==> src/rtl/pc_sequencer.sv <==
// Fetch-stage program-counter sequencer: owns the PC register and picks the next PC
// (increment, absolute LUT branch, hold, halt). It also brackets each run with a start/done handshake.
module pc_sequencer #(
  parameter int D          = 12,
  parameter int START_ADDR = 0,
  parameter int CNT_W      = 16
) (
  input  logic             Clk,
  input  logic             Reset_n,
  input  logic             start,
  input  logic             stall,
  input  logic             halt_req,
  input  logic             branch_en,
  input  logic             branch_taken,
  input  logic [4:0]       branch_sel,
  output logic [4:0]       lut_addr,
  input  logic [D-1:0]     lut_target,
  output logic [D-1:0]     pc,
  output logic             running,
  output logic             done,
  output logic [CNT_W-1:0] cycle_cnt,
  output logic [1:0]       dbg_state
);

  typedef enum logic [1:0] {
    IDLE = 2'd0,
    RUN  = 2'd1,
    HALT = 2'd2
  } state_t;

  localparam logic [D-1:0] START_PC = D'(START_ADDR);

  state_t           state_q, state_d;
  logic [D-1:0]     pc_q, pc_d;
  logic [CNT_W-1:0] cnt_q, cnt_d;
  logic             running_q, done_q;

  // Handshake: start is a level. It is accepted on any rising edge where it is high in
  // IDLE or HALT (RUN ignores it). done then rises when a halt is accepted and stays high
  // until the next accepted start. There is no back-pressure on either side.
  always_comb begin
    state_d = state_q;
    pc_d    = pc_q;
    cnt_d   = cnt_q;
    case (state_q)
      IDLE, HALT: begin
        if (start) begin
          state_d = RUN;
          pc_d    = START_PC;
          cnt_d   = '0;
        end
      end
      RUN: begin
        // Every RUN cycle counts, including stalls and the halt-accept cycle.
        cnt_d = (cnt_q == {CNT_W{1'b1}}) ? cnt_q : cnt_q + 1'b1;
        if (stall) begin
          pc_d = pc_q;
        end else if (halt_req) begin
          state_d = HALT;
        end else if (branch_en && branch_taken) begin
          pc_d = lut_target;
        end else begin
          pc_d = pc_q + 1'b1;
        end
      end
      default: begin
        state_d = IDLE;
      end
    endcase
  end

  always_ff @(posedge Clk or negedge Reset_n) begin
    if (!Reset_n) begin
      state_q   <= IDLE;
      pc_q      <= '0;
      cnt_q     <= '0;
      running_q <= 1'b0;
      done_q    <= 1'b0;
    end else begin
      state_q   <= state_d;
      pc_q      <= pc_d;
      cnt_q     <= cnt_d;
      running_q <= (state_d == RUN);
      done_q    <= (state_d == HALT);
    end
  end

  assign lut_addr  = branch_sel;
  assign pc        = pc_q;
  assign running   = running_q;
  assign done      = done_q;
  assign cycle_cnt = cnt_q;
  assign dbg_state = state_q;

endmodule

==> config.mk <==
export PLATFORM = ihp-sg13g2
export DESIGN_NAME = pc_sequencer
export DESIGN_NICKNAME = d
export VERILOG_FILES = /design/src/rtl/pc_sequencer.sv
export SDC_FILE = /design/constraint.sdc
export NUM_CORES = 1
export LEC_CHECK = 0
export ABC_CLOCK_PERIOD_IN_PS = 1300
export BUFFER_PORTS_ARGS = -buffer_cell sg13g2_buf_2
export CAP_MARGIN = 20
export CELL_PAD_IN_SITES_DETAIL_PLACEMENT = 0
export CELL_PAD_IN_SITES_GLOBAL_PLACEMENT = 1
export CORE_ASPECT_RATIO = 2
export CORE_UTILIZATION = 40
export CTS_BUF_LIST = sg13g2_buf_16
export DETAILED_ROUTE_END_ITERATION = 6
export PLACE_DENSITY = 0.79
export SETUP_SLACK_MARGIN = 0.02
export SLEW_MARGIN = 20
export SYNTH_ARGS = -nofsm -noshare
export SYNTH_HDL_FRONTEND = slang
export SYNTH_SLANG_ARGS = --single-unit
==> constraint.sdc <==
create_clock -name Clk -period 1.3 [get_ports Clk]
set_input_delay 0.195 -clock Clk [delete_from_list [all_inputs] [get_ports Clk]]
set_output_delay 0.195 -clock Clk [all_outputs]
set_load 0.05 [all_outputs]
# Word level (Yosys, flattened, before mapping)
# Index checks and enable logic that the tools add are counted.
# word_totals
reg_bits	32
output_inout_bits	37
wordCells	34
# op_classes
mux	12
n_eq_ne	9
n_reduce_logical	6
n_addsub	2
# op_table
cell	count
12-bit 2-to-1 mux	4
16-bit 2-to-1 mux	2
16-bit one-hot mux with 2 select lines	1
12-bit one-hot mux with 2 select lines	1
16-bit by 1-bit adder with 16-bit output (second input constant)	1
16-bit == test (second input constant)	1
12-bit by 1-bit adder with 12-bit output (second input constant)	1
2-bit != test (second input constant)	4
2-bit 2-to-1 mux	3
2-bit by 1-bit == test with 1-bit output (second input constant)	2
2-bit == test (second input constant)	2
2-bit one-hot mux with 2 select lines	1
4-bit AND reduction	1
3-bit AND reduction	1
2-bit zero test	1
2-bit nonzero test	1
2-bit OR reduction	1
1-bit logical AND	1

# Logic depth before layout (Yosys ltp)
# Gate-level depths: netlist of the first run.
# logic_depth
depth_word	5
depth_mapped	6
depth_no_buf	4

# Worst setup path before layout of the first run
# Ideal clock, no wire load.
# synth_timing
path_type	register -> register
startpoint	register cnt_q[6] (netlist: cycle_cnt[6])
endpoint	register cnt_q[9] (netlist: cycle_cnt[9])
t_arrival_ns	1.188
n_path_buf	1
path_stages_with_launch	6
setup_time_ns	0.119
slack_ns	-0.007
path_cell_list	dfrbpq_1 -> nand3_1 -> nor4_2 -> a21o_1 -> buf_8 -> a21o_1
# synth_via
elab_chain_len	3
elab_cells_between_ends	6
# synth_rtl
element	line	rtl
from (decl)	35	logic [CNT_W-1:0] cnt_q, cnt_d;
from (signal assigned)	82	cnt_q <= cnt_d;
16-bit by 1-bit adder with 16-bit output or 16-bit == test (tied branches)	55	cnt_d = (cnt_q == {CNT_W{1'b1}}) ? cnt_q : cnt_q + 1'b1;
16-bit 2-to-1 mux or 2-bit != test (tied branches)	--	
16-bit one-hot mux with 2 select lines or 3-bit AND reduction (tied branches)	--	
# Parallel ways exist; a longest one is shown, timed or not. The select of a mux whose other input is x is not followed.
# A chain may end at the register's enable or synchronous reset.

==> results of run 1 <==
-- logic make-up after synthesis --
group                     share of synthesized area
muxes                                       0.02630
AOI/OAI and AO/OA                            0.1719
and+or+nand+nor                              0.3104
xor gates and xnor gates                   0.008417
DFF                                          0.4261
buffers and inverters                       0.05682
-- worst max-delay path, cell delays in order, from the launching register on --
cell	delay (ns)
dfrbpq_1	0.21
nor2b_1	0.14
buf_1	0.20
buf_1	0.20
buf_1	0.13
nand2_1	0.06
a22oi_1	0.09
-- placed cells by master (no fill, tap or decap), types with 3 or more instances in the layout --
master	count
nor2b_1	3
a21oi_1	16
and4_1	5
nor2_1	16
mux2_1	5
nand2_1	13
a21o_1	10
nor4_1	7
buf_16	9
nand4_1	12
dfrbpq_2	3
nand3_1	17
or2_1	3
buf_2	53
nor3_1	9
nand2b_1	5
or4_1	4
and2_1	11
o21ai_1	20
a22oi_1	9
buf_1	30
inv_1	17
dfrbpq_1	27
and3_1	3
-- sequential cells by signal (all words and copies together), names as in the netlist --
name and count:
cycle_cnt 16, pc 12, done 1, running 1
-- per-layer routing --
metal   share of wire  vias to the layer above  wire length [um]  GRT usage
Metal2           0.58                      928              4819     0.2141
Metal5              0                        -                 0          0
Metal3           0.35                       73              2915    0.08694
Metal1              -                     1044                 -          -
Metal4          0.067                        0               556   0.002199
-- synthesized netlist by cell type (5+ instances only) --
library cell  number
mux2_1             5
nand2_1           13
a21o_1            11
and4_1             5
dfrbpq_1          30
inv_1             10
a21oi_1           16
nand2b_1           5
nor3_1             9
o21ai_1           20
a22oi_1            9
buf_1             15
nand3_1           17
nor4_1             7
nand4_1           12
nor2_1            16
and2_1            11
-- worst max path at each step --
stage	startpoint	end
after floorplan	cycle_cnt[0]$_DFFE_PN0P_	cycle_cnt[9]$_DFFE_PN0P_
after global placement	cycle_cnt[2]$_DFFE_PN0P_	cycle_cnt[2]$_DFFE_PN0P_
after detailed placement	cycle_cnt[2]$_DFFE_PN0P_	cycle_cnt[1]$_DFFE_PN0P_
after CTS	cycle_cnt[2]$_DFFE_PN0P_	cycle_cnt[1]$_DFFE_PN0P_
after global routing	done$_DFF_PN0_	cycle_cnt[0]$_DFFE_PN0P_
final	done$_DFF_PN0_	cycle_cnt[10]$_DFFE_PN0P_
-- what timing repair did --
action,in CTS,in global routing
setup endpoints to repair,0,10
endpoints found under the hold margin,0,0
resized for setup,0,1
setup buffers,0,1
-- power groups by stage --
stage	registers (W)	clock network (W)	logic, W
floorplan	0.00208	0	0.000561
global placement	0.00172	0	0.00137
detailed placement	0.00172	0	0.00139
CTS	0.00172	0.00140	0.00139
global route	0.00174	0.00145	0.00152
finish	0.00171	0.00139	0.00138
-- final cells by class --
type | instances | area share
clock buffers | 9 | 0.09076
clock inverters | 7 | 0.008471
inverters | 10 | 0.01210
multi-input cells | 176 | 0.3969
flip-flops and latches | 30 | 0.3280
repair buffers | 85 | 0.1638
-- through the flow --
step                      cells  area [um^2]
final                       317         4498
after global routing        317         4498
after CTS                   316         4482
after detailed placement    300         4035
after global placement      300         4035
after floorplan             233         3455
==> summary.md, run 1 <==
The worst register-to-register path has a depth of 6. Number of well taps: 0. The tools report the global-route wire length before repair as 13,010 um.

TritonCTS built the clock tree. Cell internal power was estimated by the tool at 0.003006 W. The analysis attributes to cell leakage a power of 265.1 nW. Pin placement for this block handled 61 I/O pins.

The source of the worst register-to-register timing path was done$_DFF_PN0_. The per-cell via count in the routed design works out to 6.451. HPWL after detailed placement: 6569 um. The run gives 0 as the number of hold-repair buffers added at the cts stage. For this run, the top clock speed supported by timing is 856.6 MHz. The floorplan die height was 166.3 um; the sequential power share was 0.382. The effective utilization at floorplan is 0.4111. For the portion of total power attributed to the clock network, the log shows 0.309. The kind of critical path was flop to flop.

The primary flip-flop cell chosen by synthesis mapping was dfrbpq_1. The run gives 16,740 um^2 as the full die area. The number of I/O port buffers was 50; the number of global-route vias before repair was 1,915.

In the routed design, unresolved DRC markers number 0. Summed over all layers, the routed wires come to 8291 um. Synthesis instantiated 28 different standard cells from the library. Once detail routing completed, the nets flagged for antenna violations numbered 0. The worst setup path is launched from a flop. Setup violations remaining at the end of the flow were counted as 0.

Entering global routing, the biggest net connects 9 pins. The die is 100.7 um wide. Setup slack on the critical path of the routed design comes to 0.1325 ns. Clock tree synthesis inserted a total of 9 buffers. A synthesized cell averages 14.80 um^2.

The congestion estimate from routability-driven global placement came to 0.4874. The run gives 0 as the number of max-fanout violations in the final report. The net switching share of the total power is 0.3295, and the area of the multi-input gates is 1785 um^2.

The power density relative to cell area works out to 996.7 nW/um^2. The clock tree synthesis step divided the H-tree into 3 levels. The run gives 0 as the residual overflow from global routing.

The tools report the total clock sinks as 30. The run gives 0 as the number of endpoints with negative hold slack in the final report. In this run the clock root is driven by a buf_16. The post-route clock period utilization is 0.8981, and the final core utilization is 0.5361.

The setup TNS was 0 ns; the yosys synthesis warning count was 1. The number of cells on the worst hold path was 3; the worst-skew pair later-pin latency was 0.16 ns. The classification of the worst-slack hold path is input port to flop. Synthesis inferred 30 register bits. The logs give 257 for the net count of the mapped netlist and 3449 um^2 for the netlist area before placement.

The clock-pin slew of the registers on the worst-case setup and hold paths came out at 0.02 ns. The worst setup path is captured at a flop. Along the worst path, the maximum fanout reaches 8.

The sequential cell area is 1475 um^2. After floorplanning, the core was sized to cover 8390 um^2. For the relative max-transition margin, the log shows 0.8911.

Setup repair after global routing left no endpoint under its margin. The share of final-layout standard cells stronger than drive strength 1 works out to 0.2208. In the post-synthesis netlist, the biggest area contributors are dfrbpq_1, o21ai_1, nand3_1.

The clock passes through at most 2 buffers. The flow ran to the end, and the final reports show no timing, DRC or antenna violations. The path with the worst hold slack has its endpoint at pc[6]$_DFFE_PN0P_.

The run gives 112 as the violation count after the first detailed-routing iteration. For the data required time at the worst endpoint, the log shows 1.33 ns. For the pre-CTS setup slack, the log shows 0.05968 ns.

On the final layout, the worst hold slack is 0.2503 ns. Fraction of synthesized cell area taken by the top area cell type: 0.4261. At the worst endpoint, the arrival time is 1.20 ns. After filler insertion, the fill cell instance count of the layout stands at 513.

In the final design database the tool counted 336 nets. For the initial antenna violation count, the log shows 0. IR analysis of the VDD net gives a maximum drop of 9.618 mV.

Of all cell types, the one taking the most synthesized area is dfrbpq_1. The tools report the count of standard-cell rows as 34. The flop-to-flop setup slack was 0.13 ns. For the pin with the worst max-slew slack, the measured transition is 0.2731 ns. Synthesis produced a netlist whose cell count is 233. In this run the critical register-to-register path is captured at cycle_cnt[10]$_DFFE_PN0P_. The start point of the worst min-delay path was lut_target[6]. The final worst clock skew is 0.003003 ns, and the signed area change from the synthesized netlist to the final layout is 30.41%. Dividing the detail-routed wire length by the instance count gives 26.15 um. The tools report the net switching component of the power as 0.001477 W. Final antenna diode count: 0. After layout, the design draws a total of 0.004483 W. Across all layers, the routed design uses 2,045 vias. The combinational cell fraction of total power is 0.308, and the global-route usage over all layers is 0.07310. The time the worst path needs with I/O delays and setup is 1.167 ns. Before antenna repair, the detailed router went through 4 iterations.

Max-cap violations in this run came to 0. The sequential-to-total area share from yosys stat was 0.4261. For the max-slew violation count, the log shows 0.
(Power assumes the default switching activity.)
==> run 2: changes to the inputs <==
--- a/config.mk
+++ b/config.mk
@@ -6,7 +6,7 @@
 export NUM_CORES = 1
 export LEC_CHECK = 0
 export ABC_CLOCK_PERIOD_IN_PS = 1300
-export BUFFER_PORTS_ARGS = -buffer_cell sg13g2_buf_2
+export BUFFER_PORTS_ARGS = -buffer_cell sg13g2_buf_1
 export CAP_MARGIN = 20
 export CELL_PAD_IN_SITES_DETAIL_PLACEMENT = 0
 export CELL_PAD_IN_SITES_GLOBAL_PLACEMENT = 1
==> run 2 against run 1 <==
Clock skew up 0.00063 ns. Global-route usage up 0.14 points. Sequential power about the same. Largest power group unchanged. Critical path depth down 1. Core utilization down 1.3 points. Clock power about the same. Register-to-register slack worse by 0.02 ns.
==> summary.md, run 2 (synthesized netlist as in run 1, its figures left out) <==
The flow ran to the end, and the final reports show no timing, DRC or antenna violations. TritonCTS built the clock tree. The worst path setup slack after routing came out at 0.1159 ns (was 0.1325 ns). The run gives 299 (was 300) as the number of instances in the placed design.

The signed area change from the synthesized netlist to the final layout was 27.35% (was 30.41%). The largest stage delay on the critical path was 0.23 ns (was 0.21 ns); the number of global-route vias before repair was 1,944 (was 1,915). The standard cell core area was 8390 um^2 (unchanged). The total setup buffers inserted after CTS was 0 (unchanged); the number of nets in the finished design was 334 (was 336). Worst-path cell with the longest stage delay: nor4_1 (was dfrbpq_1). For the number of H-tree levels, the log shows 3 (unchanged).

The total clock sinks is 30 (unchanged), and the full die area is 16,740 um^2 (unchanged). The average routed wire per standard cell is 26.48 um (was 26.15 um), and the die boundary width is 100.7 um (unchanged). The buffer levels on the longest clock path is 2 (unchanged). The Metal2 wire length is 5028 um (was 4819 um). The worst ir drop on vdd came out at 10.80 mV (was 9.618 mV). The final antenna diode count came out at 0 (unchanged). The logs give 0 (unchanged) for the number of max-fanout violations in the final report and 844.5 MHz (was 856.6 MHz) for the maximum achievable frequency.

The kind of launch point of the worst setup path is a flop (unchanged). The overall power after layout is 0.004425 W (was 0.004483 W), and the pin count of the biggest net entering global routing is 9 (unchanged). Post-route clock period utilization: 0.9109 (was 0.8981). Per-cell via count in the routed design: 6.229 (was 6.451). The global-route wire length before repair was 13,240 um (was 13,010 um); the count of standard-cell rows was 34 (unchanged). For the flop-to-flop setup slack, the log shows 0.12 ns (was 0.13 ns). The tools report the violation count after the first detailed-routing iteration as 156 (was 112). The logs give 1.34 ns (was 1.33 ns) for the data required time at the worst endpoint and 0.2487 ns (was 0.2503 ns) for the tightest hold margin.

Final setup violation count: 0 (unchanged). The floorplan die height is 166.3 um (unchanged), and the peak fanout along the critical path is 7 (was 8). The number of well taps is 0 (unchanged). The number of flip-flops in the largest register was 16 (unchanged); the sum of Metal4 wire segment lengths after detailed routing was 371 um (was 556 um). Commonest non-fill, non-tap cell in the layout: buf_1 (was buf_2). The number of nets with antenna violations after routing came out at 0 (unchanged). The I/O pin count came out at 61 (unchanged).

The worst-skew pair later-pin latency is 0.16 ns (about the same). The initial antenna violation count was 0 (unchanged); the time the worst path needs with I/O delays and setup was 1.184 ns (was 1.167 ns). Setup repair after global routing left no endpoint under its margin. Length of routed Metal3 wiring: 2942 um (was 2915 um). The global-route usage over all layers is 0.07447 (was 0.07310), and the combined buffer and inverter count along the critical path is 1 (was 3). Residual overflow from global routing: 0 (unchanged).

DRC violation count after routing: 0 (unchanged). The family with the most delay on the worst path was simple AND/OR/NAND/NOR gates (was buffers and inverters). The logs give 0 (unchanged) for the number of endpoints with negative hold slack in the final report and 6548 um (was 6569 um) for the HPWL after detailed placement.

The kind of critical path was flop to flop (unchanged). The effective utilization at floorplan is 0.4111 (unchanged), and the leakage power figure is 265.9 nW (was 265.1 nW). The share of final-layout standard cells stronger than drive strength 1 is 0.05714 (was 0.2208).

The transition at the pin with the smallest max-transition slack came out at 0.2486 ns (was 0.2731 ns). The pre-CTS setup slack was 0.08993 ns (was 0.05968 ns). Classification of the worst-slack hold path: input port to flop (unchanged).

Cells traversed along the worst timing path: buf_1 -> nand2_1 -> nor4_1 -> mux2_1 -> a21o_1 (was nor2b_1 -> buf_1 -> buf_1 -> buf_1 -> nand2_1 -> a22oi_1). The total of fill cells in the finished design was 526 (was 513). Number of I/O port buffers: 50 (unchanged). For the total wirelength of the detailed-routed design, the log shows 8342 um (was 8291 um). Setup TNS: 0 ns (unchanged). The overall via count from detail_route was 1,962 (was 2,045); the power density relative to cell area was 1007 nW/um^2 (was 996.7 nW/um^2). The relative max-transition margin was 0.9009 (was 0.8911); the post-layout instance count excluding filler cells was 315 (was 317). Leading cell types in the layout, fill and taps excluded: buf_1, dfrbpq_1, o21ai_1 (was buf_2, buf_1, dfrbpq_1).

Max-slew violation count: 0 (unchanged). For the final worst clock skew, the log shows 0.003630 ns (was 0.003003 ns). Data arrival time of the critical path: 1.23 ns (was 1.20 ns). The tools report the max-cap violation count as 0 (unchanged). Critical path endpoint category: a flop (unchanged).

The clock-pin slew of the registers on the worst-case setup and hold paths came out at 0.02 ns (about the same). The placer's final routability congestion estimate was 0.4847 (was 0.4874); the number of iterations in the first detailed-routing pass was 4 (unchanged). For the CTS buffer count, the log shows 9 (unchanged). The buffer cell driving the clock tree root is buf_16 (unchanged).
-- run 2: where the power goes --
| group | total [W] | internal, W | switching (W) |
|---|---|---|---|
| Sequential | 0.00171 | 0.00157 | 0.000144 |
| Clock | 0.00138 | 0.00102 | 0.000364 |
| Combinational | 0.00133 | 0.000369 | 0.000961 |
-- run 2: layer usage --
metal   global-route usage  vias up  share of wire
Metal5                   0        -              0
Metal4            0.001924        0          0.044
Metal3             0.08944       53           0.35
Metal2              0.2174      873           0.60
Metal1                   -     1036              -
-- run 2: area by class of cell --
class	instances	area (um^2)	area share
repair buffers	83	622.3	0.1417
inverters	10	54.43	0.01239
flip-flops and latches	30	1475	0.3358
clock inverters	7	38.10	0.008674
multi-input cells	176	1794	0.4085
clock buffers	9	408.2	0.09294
-- run 2: timing repair --
item,CTS,global route
endpoints found under the setup margin,0,1
hold buffers,0,0
gates resized for setup,0,1
-- run 2: through the flow --
step	utilization	area (um^2)
5_1_grt	0.5236	4393
6_report	0.5236	4393
4_1_cts	0.5223	4382
3_3_place_gp	0.4691	3935
3_5_place_dp	0.4691	3935
2_1_floorplan	-	3455
-- run 2: path summary, 6_finish.rpt --
check / startpoint / to / cells after the start
min in group asynchronous: Reset_n / cycle_cnt[2]$_DFFE_PN0P_ / 1
min: lut_target[3] / pc[3]$_DFFE_PN0P_ / 3
min reg2reg: cycle_cnt[7]$_DFFE_PN0P_ / cycle_cnt[7]$_DFFE_PN0P_ / 1
max: cycle_cnt[3]$_DFFE_PN0P_ / cycle_cnt[11]$_DFFE_PN0P_ / 5
max in group asynchronous: Reset_n / pc[6]$_DFFE_PN0P_ / 2
max reg2reg: cycle_cnt[3]$_DFFE_PN0P_ / cycle_cnt[11]$_DFFE_PN0P_ / 5
-- run 2: tightest hold or removal path: cells and delay by family --
| family | cells | cell delay, ns |
|---|---|---|
| AO/OA/AOI/OAI | 2 | 0.12 |
| buffers and inverters | 1 | 0.05 |
==> run 3: changes to the inputs <==
--- a/config.mk
+++ b/config.mk
@@ -5,14 +5,13 @@
 export SDC_FILE = /design/constraint.sdc
 export NUM_CORES = 1
 export LEC_CHECK = 0
-export ABC_CLOCK_PERIOD_IN_PS = 1300
+export ABC_CLOCK_PERIOD_IN_PS = 1400
 export BUFFER_PORTS_ARGS = -buffer_cell sg13g2_buf_1
 export CAP_MARGIN = 20
 export CELL_PAD_IN_SITES_DETAIL_PLACEMENT = 0
 export CELL_PAD_IN_SITES_GLOBAL_PLACEMENT = 1
 export CORE_ASPECT_RATIO = 2
 export CORE_UTILIZATION = 40
-export CTS_BUF_LIST = sg13g2_buf_16
 export DETAILED_ROUTE_END_ITERATION = 6
 export PLACE_DENSITY = 0.79
 export SETUP_SLACK_MARGIN = 0.02
==> constraint.sdc (replaced) <==
create_clock -name Clk -period 1.4 [get_ports Clk]
set_input_delay 0.21 -clock Clk [delete_from_list [all_inputs] [get_ports Clk]]
set_output_delay 0.21 -clock Clk [all_outputs]
set_load 0.05 [all_outputs]
==> run 3 against run 2 <==
First-iteration DRC count is 15% lower. Via count is 2.3% higher. Clock skew is 0.0030 ns higher. Critical path type unchanged. Total power is 27% lower. Design area is 8.3% lower. Die area stayed put. Register-to-register slack better by 0.04 ns. Flip-flop and latch count stayed put. Global-route usage hardly changed. Sequential power is 5% lower. Clock power is 67% lower.
==> summary.md, run 3 (synthesized netlist as in run 1, its figures left out) <==
The run finished with clean final reports. The placer's final routability congestion estimate is 0.4893 (was 0.4847), and the number of nets in the finished design is 328 (was 334). The full die area was 16,740 um^2 (unchanged); the number of iterations in the first detailed-routing pass was 4 (unchanged).

Signed area change from the synthesized netlist to the final layout: 16.73% (was 27.35%). The floorplan die height came out at 166.3 um (unchanged). For the data required time at the worst endpoint, the log shows 1.50 ns (was 1.34 ns).

The number of flip-flops in the largest register works out to 16 (unchanged). The peak fanout along the critical path was 8 (was 7); the power density relative to cell area was 800.6 nW/um^2 (was 1007 nW/um^2). The run gives 0 (unchanged) as the max-cap violation count.

The tools report the data arrival time of the critical path as 1.35 ns (was 1.23 ns). Worst-path cell with the longest stage delay: a21o_1 (was nor4_1). The total of fill cells in the finished design came out at 545 (was 526).

The kind of critical path is flop to flop (unchanged). The logs give 0.4111 (unchanged) for the effective utilization at floorplan and 1470 um^2 (was 1475 um^2) for the sequential cell area. Highest-utilization routing layer at the global route stage: Metal2 (unchanged). The logs give 0.003223 W (was 0.004425 W) for the overall power after layout and 1791 um^2 (was 1794 um^2) for the area of the multi-input gates.

The tools report the number of max-fanout violations in the final report as 0 (unchanged). The per-cell via count in the routed design was 6.602 (was 6.229). The tools report the capture point of the worst reg-to-reg path as cycle_cnt[12]$_DFFE_PN0P_ (was cycle_cnt[11]$_DFFE_PN0P_). The violation count after the first detailed-routing iteration is 133 (was 156). The commonest non-fill, non-tap cell in the layout was buf_1 (unchanged).

The post-route clock period utilization came out at 0.8880 (was 0.9109). The source of the worst register-to-register timing path is cycle_cnt[3]$_DFFE_PN0P_ (unchanged). Buffer levels on the longest clock path: 2 (unchanged). In this design, the critical path's most frequently occurring cell is a21o_1. The max-slew violation count is 0 (unchanged), and the number of cells on the worst hold path is 3 (unchanged). The logs give 61 (unchanged) for the I/O pin count and 0 (unchanged) for the final antenna diode count. The overall via count from detail_route was 2,007 (was 1,962); the routing usage on Metal2 was 0.2273 (was 0.2174). Cells traversed along the worst timing path: nand4_1 -> buf_4 -> nor4_2 -> a21o_1 -> a21o_1 (was buf_1 -> nand2_1 -> nor4_1 -> mux2_1 -> a21o_1). The average routed wire per standard cell came out at 27.61 um (was 26.48 um). The tools report the relative max-transition margin as 0.9011 (was 0.9009).

The number of I/O port buffers is 50 (unchanged), and the number of H-tree levels is 3 (unchanged). The tools report the kind of launch point of the worst setup path as a flop (unchanged). The number of global-route vias before repair was 1,846 (was 1,944). The Metal4 usage in global routing was 0.002749 (was 0.001924). The run gives 0.006634 ns (was 0.003630 ns) as the final worst clock skew. The run gives 0 (unchanged) as the residual overflow from global routing. Classification of the worst-slack hold path: input port to flop (unchanged).

The leakage power figure came out at 279.8 nW (was 265.9 nW). The tools report the setup TNS as 0 ns (unchanged). The run gives 0 (unchanged) as the number of nets with antenna violations after routing.

Die boundary width: 100.7 um (unchanged). The HPWL after detailed placement is 6612 um (was 6548 um). CTS buffer count: 9 (unchanged). The logs give 9 (unchanged) for the pin count of the biggest net entering global routing and 0 (unchanged) for the number of endpoints with negative hold slack in the final report.

The tools report the worst ir drop on vdd as 10.06 mV (was 10.80 mV). The run gives 0.22 ns (was 0.16 ns) as the worst-skew pair later-pin latency. TritonCTS built the clock tree.

Leading cell types in the layout, fill and taps excluded: buf_1, dfrbpq_1, o21ai_1 (unchanged). The time the worst path needs with I/O delays and setup was 1.243 ns (was 1.184 ns). The total wirelength of the detailed-routed design is 8394 um (was 8342 um).

The initial antenna violation count was 0 (unchanged). The worst reg2reg path depth came out at 5 (unchanged). The global-route wire length before repair is 12,940 um (was 13,240 um), and the flop-to-flop setup slack is 0.16 ns (was 0.12 ns).

The standard cell core area was 8390 um^2 (unchanged); the largest stage delay on the critical path was 0.26 ns (was 0.23 ns). The tools report the total clock sinks as 30 (unchanged). Buffer cell driving the clock tree root: buf_4 (was buf_16).

The maximum achievable frequency is 804.4 MHz (was 844.5 MHz). The start point of the worst min-delay path was lut_target[3] (unchanged). DRC violation count after routing: 0 (unchanged). The run gives 0.07416 (was 0.07447) as the global-route usage over all layers. The Metal3 capacity usage during global routing was 0.07943 (was 0.08944); the share of final-layout standard cells stronger than drive strength 1 was 0.05263 (was 0.05714).

Final setup violation count: 0 (unchanged). Number of well taps: 0 (unchanged). The combined buffer and inverter count along the critical path is 1 (unchanged), and the count of standard-cell rows is 34 (unchanged). Transition at the pin with the smallest max-transition slack: 0.2480 ns (was 0.2486 ns). The family with the most delay on the worst path is compound AO/OA/AOI/OAI gates (was simple AND/OR/NAND/NOR gates).

The tools report the critical path endpoint category as a flop (unchanged). Setup repair after global routing left no endpoint under its margin. The tools report the terminating pin of the worst hold path as pc[3]$_DFFE_PN0P_ (unchanged).

The clock-pin slew of the registers on the worst-case setup and hold paths is 0.04 ns (was 0.02 ns).
run 3: cell count changes in the layout (fill, tap and decap cells not counted), sizes merged:
cell	before	now
buf	92	86
inv	17	12
run 3: cell type report:
type | instances | area share
flip-flops and latches | 30 | 0.3650
repair buffers | 77 | 0.1415
inverters | 10 | 0.01352
multi-input cells | 176 | 0.4448
clock inverters | 2 | 0.002704
clock buffers | 9 | 0.03245
run 3: power breakdown:
group	switching [W]	internal (W)	total [W]
registers	0.000178	0.00145	0.00163
clock network	0.000210	0.000239	0.000449
logic	0.000846	0.000301	0.00115
run 3: worst reg2reg max path, stage by stage, from the launching register on:
cell and delay [ns]:
dfrbpq_1 0.24, nand4_1 0.15, buf_4 0.12, nor4_2 0.21
a21o_1 0.26, a21o_1 0.15
run 3: how the worst max path moves through the flow:
stage / start / end / slack, ns / cells after the start
floorplan: cycle_cnt[6]$_DFFE_PN0P_ / cycle_cnt[9]$_DFFE_PN0P_ / 0.09 / 5
global placement: cycle_cnt[1]$_DFFE_PN0P_ / cycle_cnt[1]$_DFFE_PN0P_ / 0.16 / 4
detailed placement: cycle_cnt[2]$_DFFE_PN0P_ / cycle_cnt[7]$_DFFE_PN0P_ / 0.12 / 4
CTS: cycle_cnt[2]$_DFFE_PN0P_ / cycle_cnt[12]$_DFFE_PN0P_ / 0.1 / 4
global route: cycle_cnt[3]$_DFFE_PN0P_ / cycle_cnt[3]$_DFFE_PN0P_ / 0.06 / 5
finish: cycle_cnt[3]$_DFFE_PN0P_ / cycle_cnt[12]$_DFFE_PN0P_ / 0.16 / 5
run 3: repair_timing:
item | CTS | global route
resized for setup | 0 | 2
hold buffers | 0 | 0
setup buffers | 0 | 1
endpoints found under the setup margin | 0 | 8
run 3: routing by layer:
metal / up-vias / wire length, um
Metal2: 913 / 5017
Metal4: 0 / 564
Metal1: 1022 / -
Metal3: 72 / 2812
Metal5: - / 0
run 3: through the flow:
stage | util | area (um^2) | instances | hold slack (ns) | setup WS [ns]
floorplan | - | 3449 | 233 | 0.3070 | 0.09271
global placement | 0.4604 | 3863 | 292 | 0.3161 | 0.1633
detailed placement | 0.4604 | 3863 | 292 | 0.3253 | 0.1155
CTS | 0.4773 | 4004 | 303 | 0.1842 | 0.09851
global route | 0.4799 | 4026 | 304 | 0.1740 | 0.06489
finish | 0.4799 | 4026 | 304 | 0.1960 | 0.1568
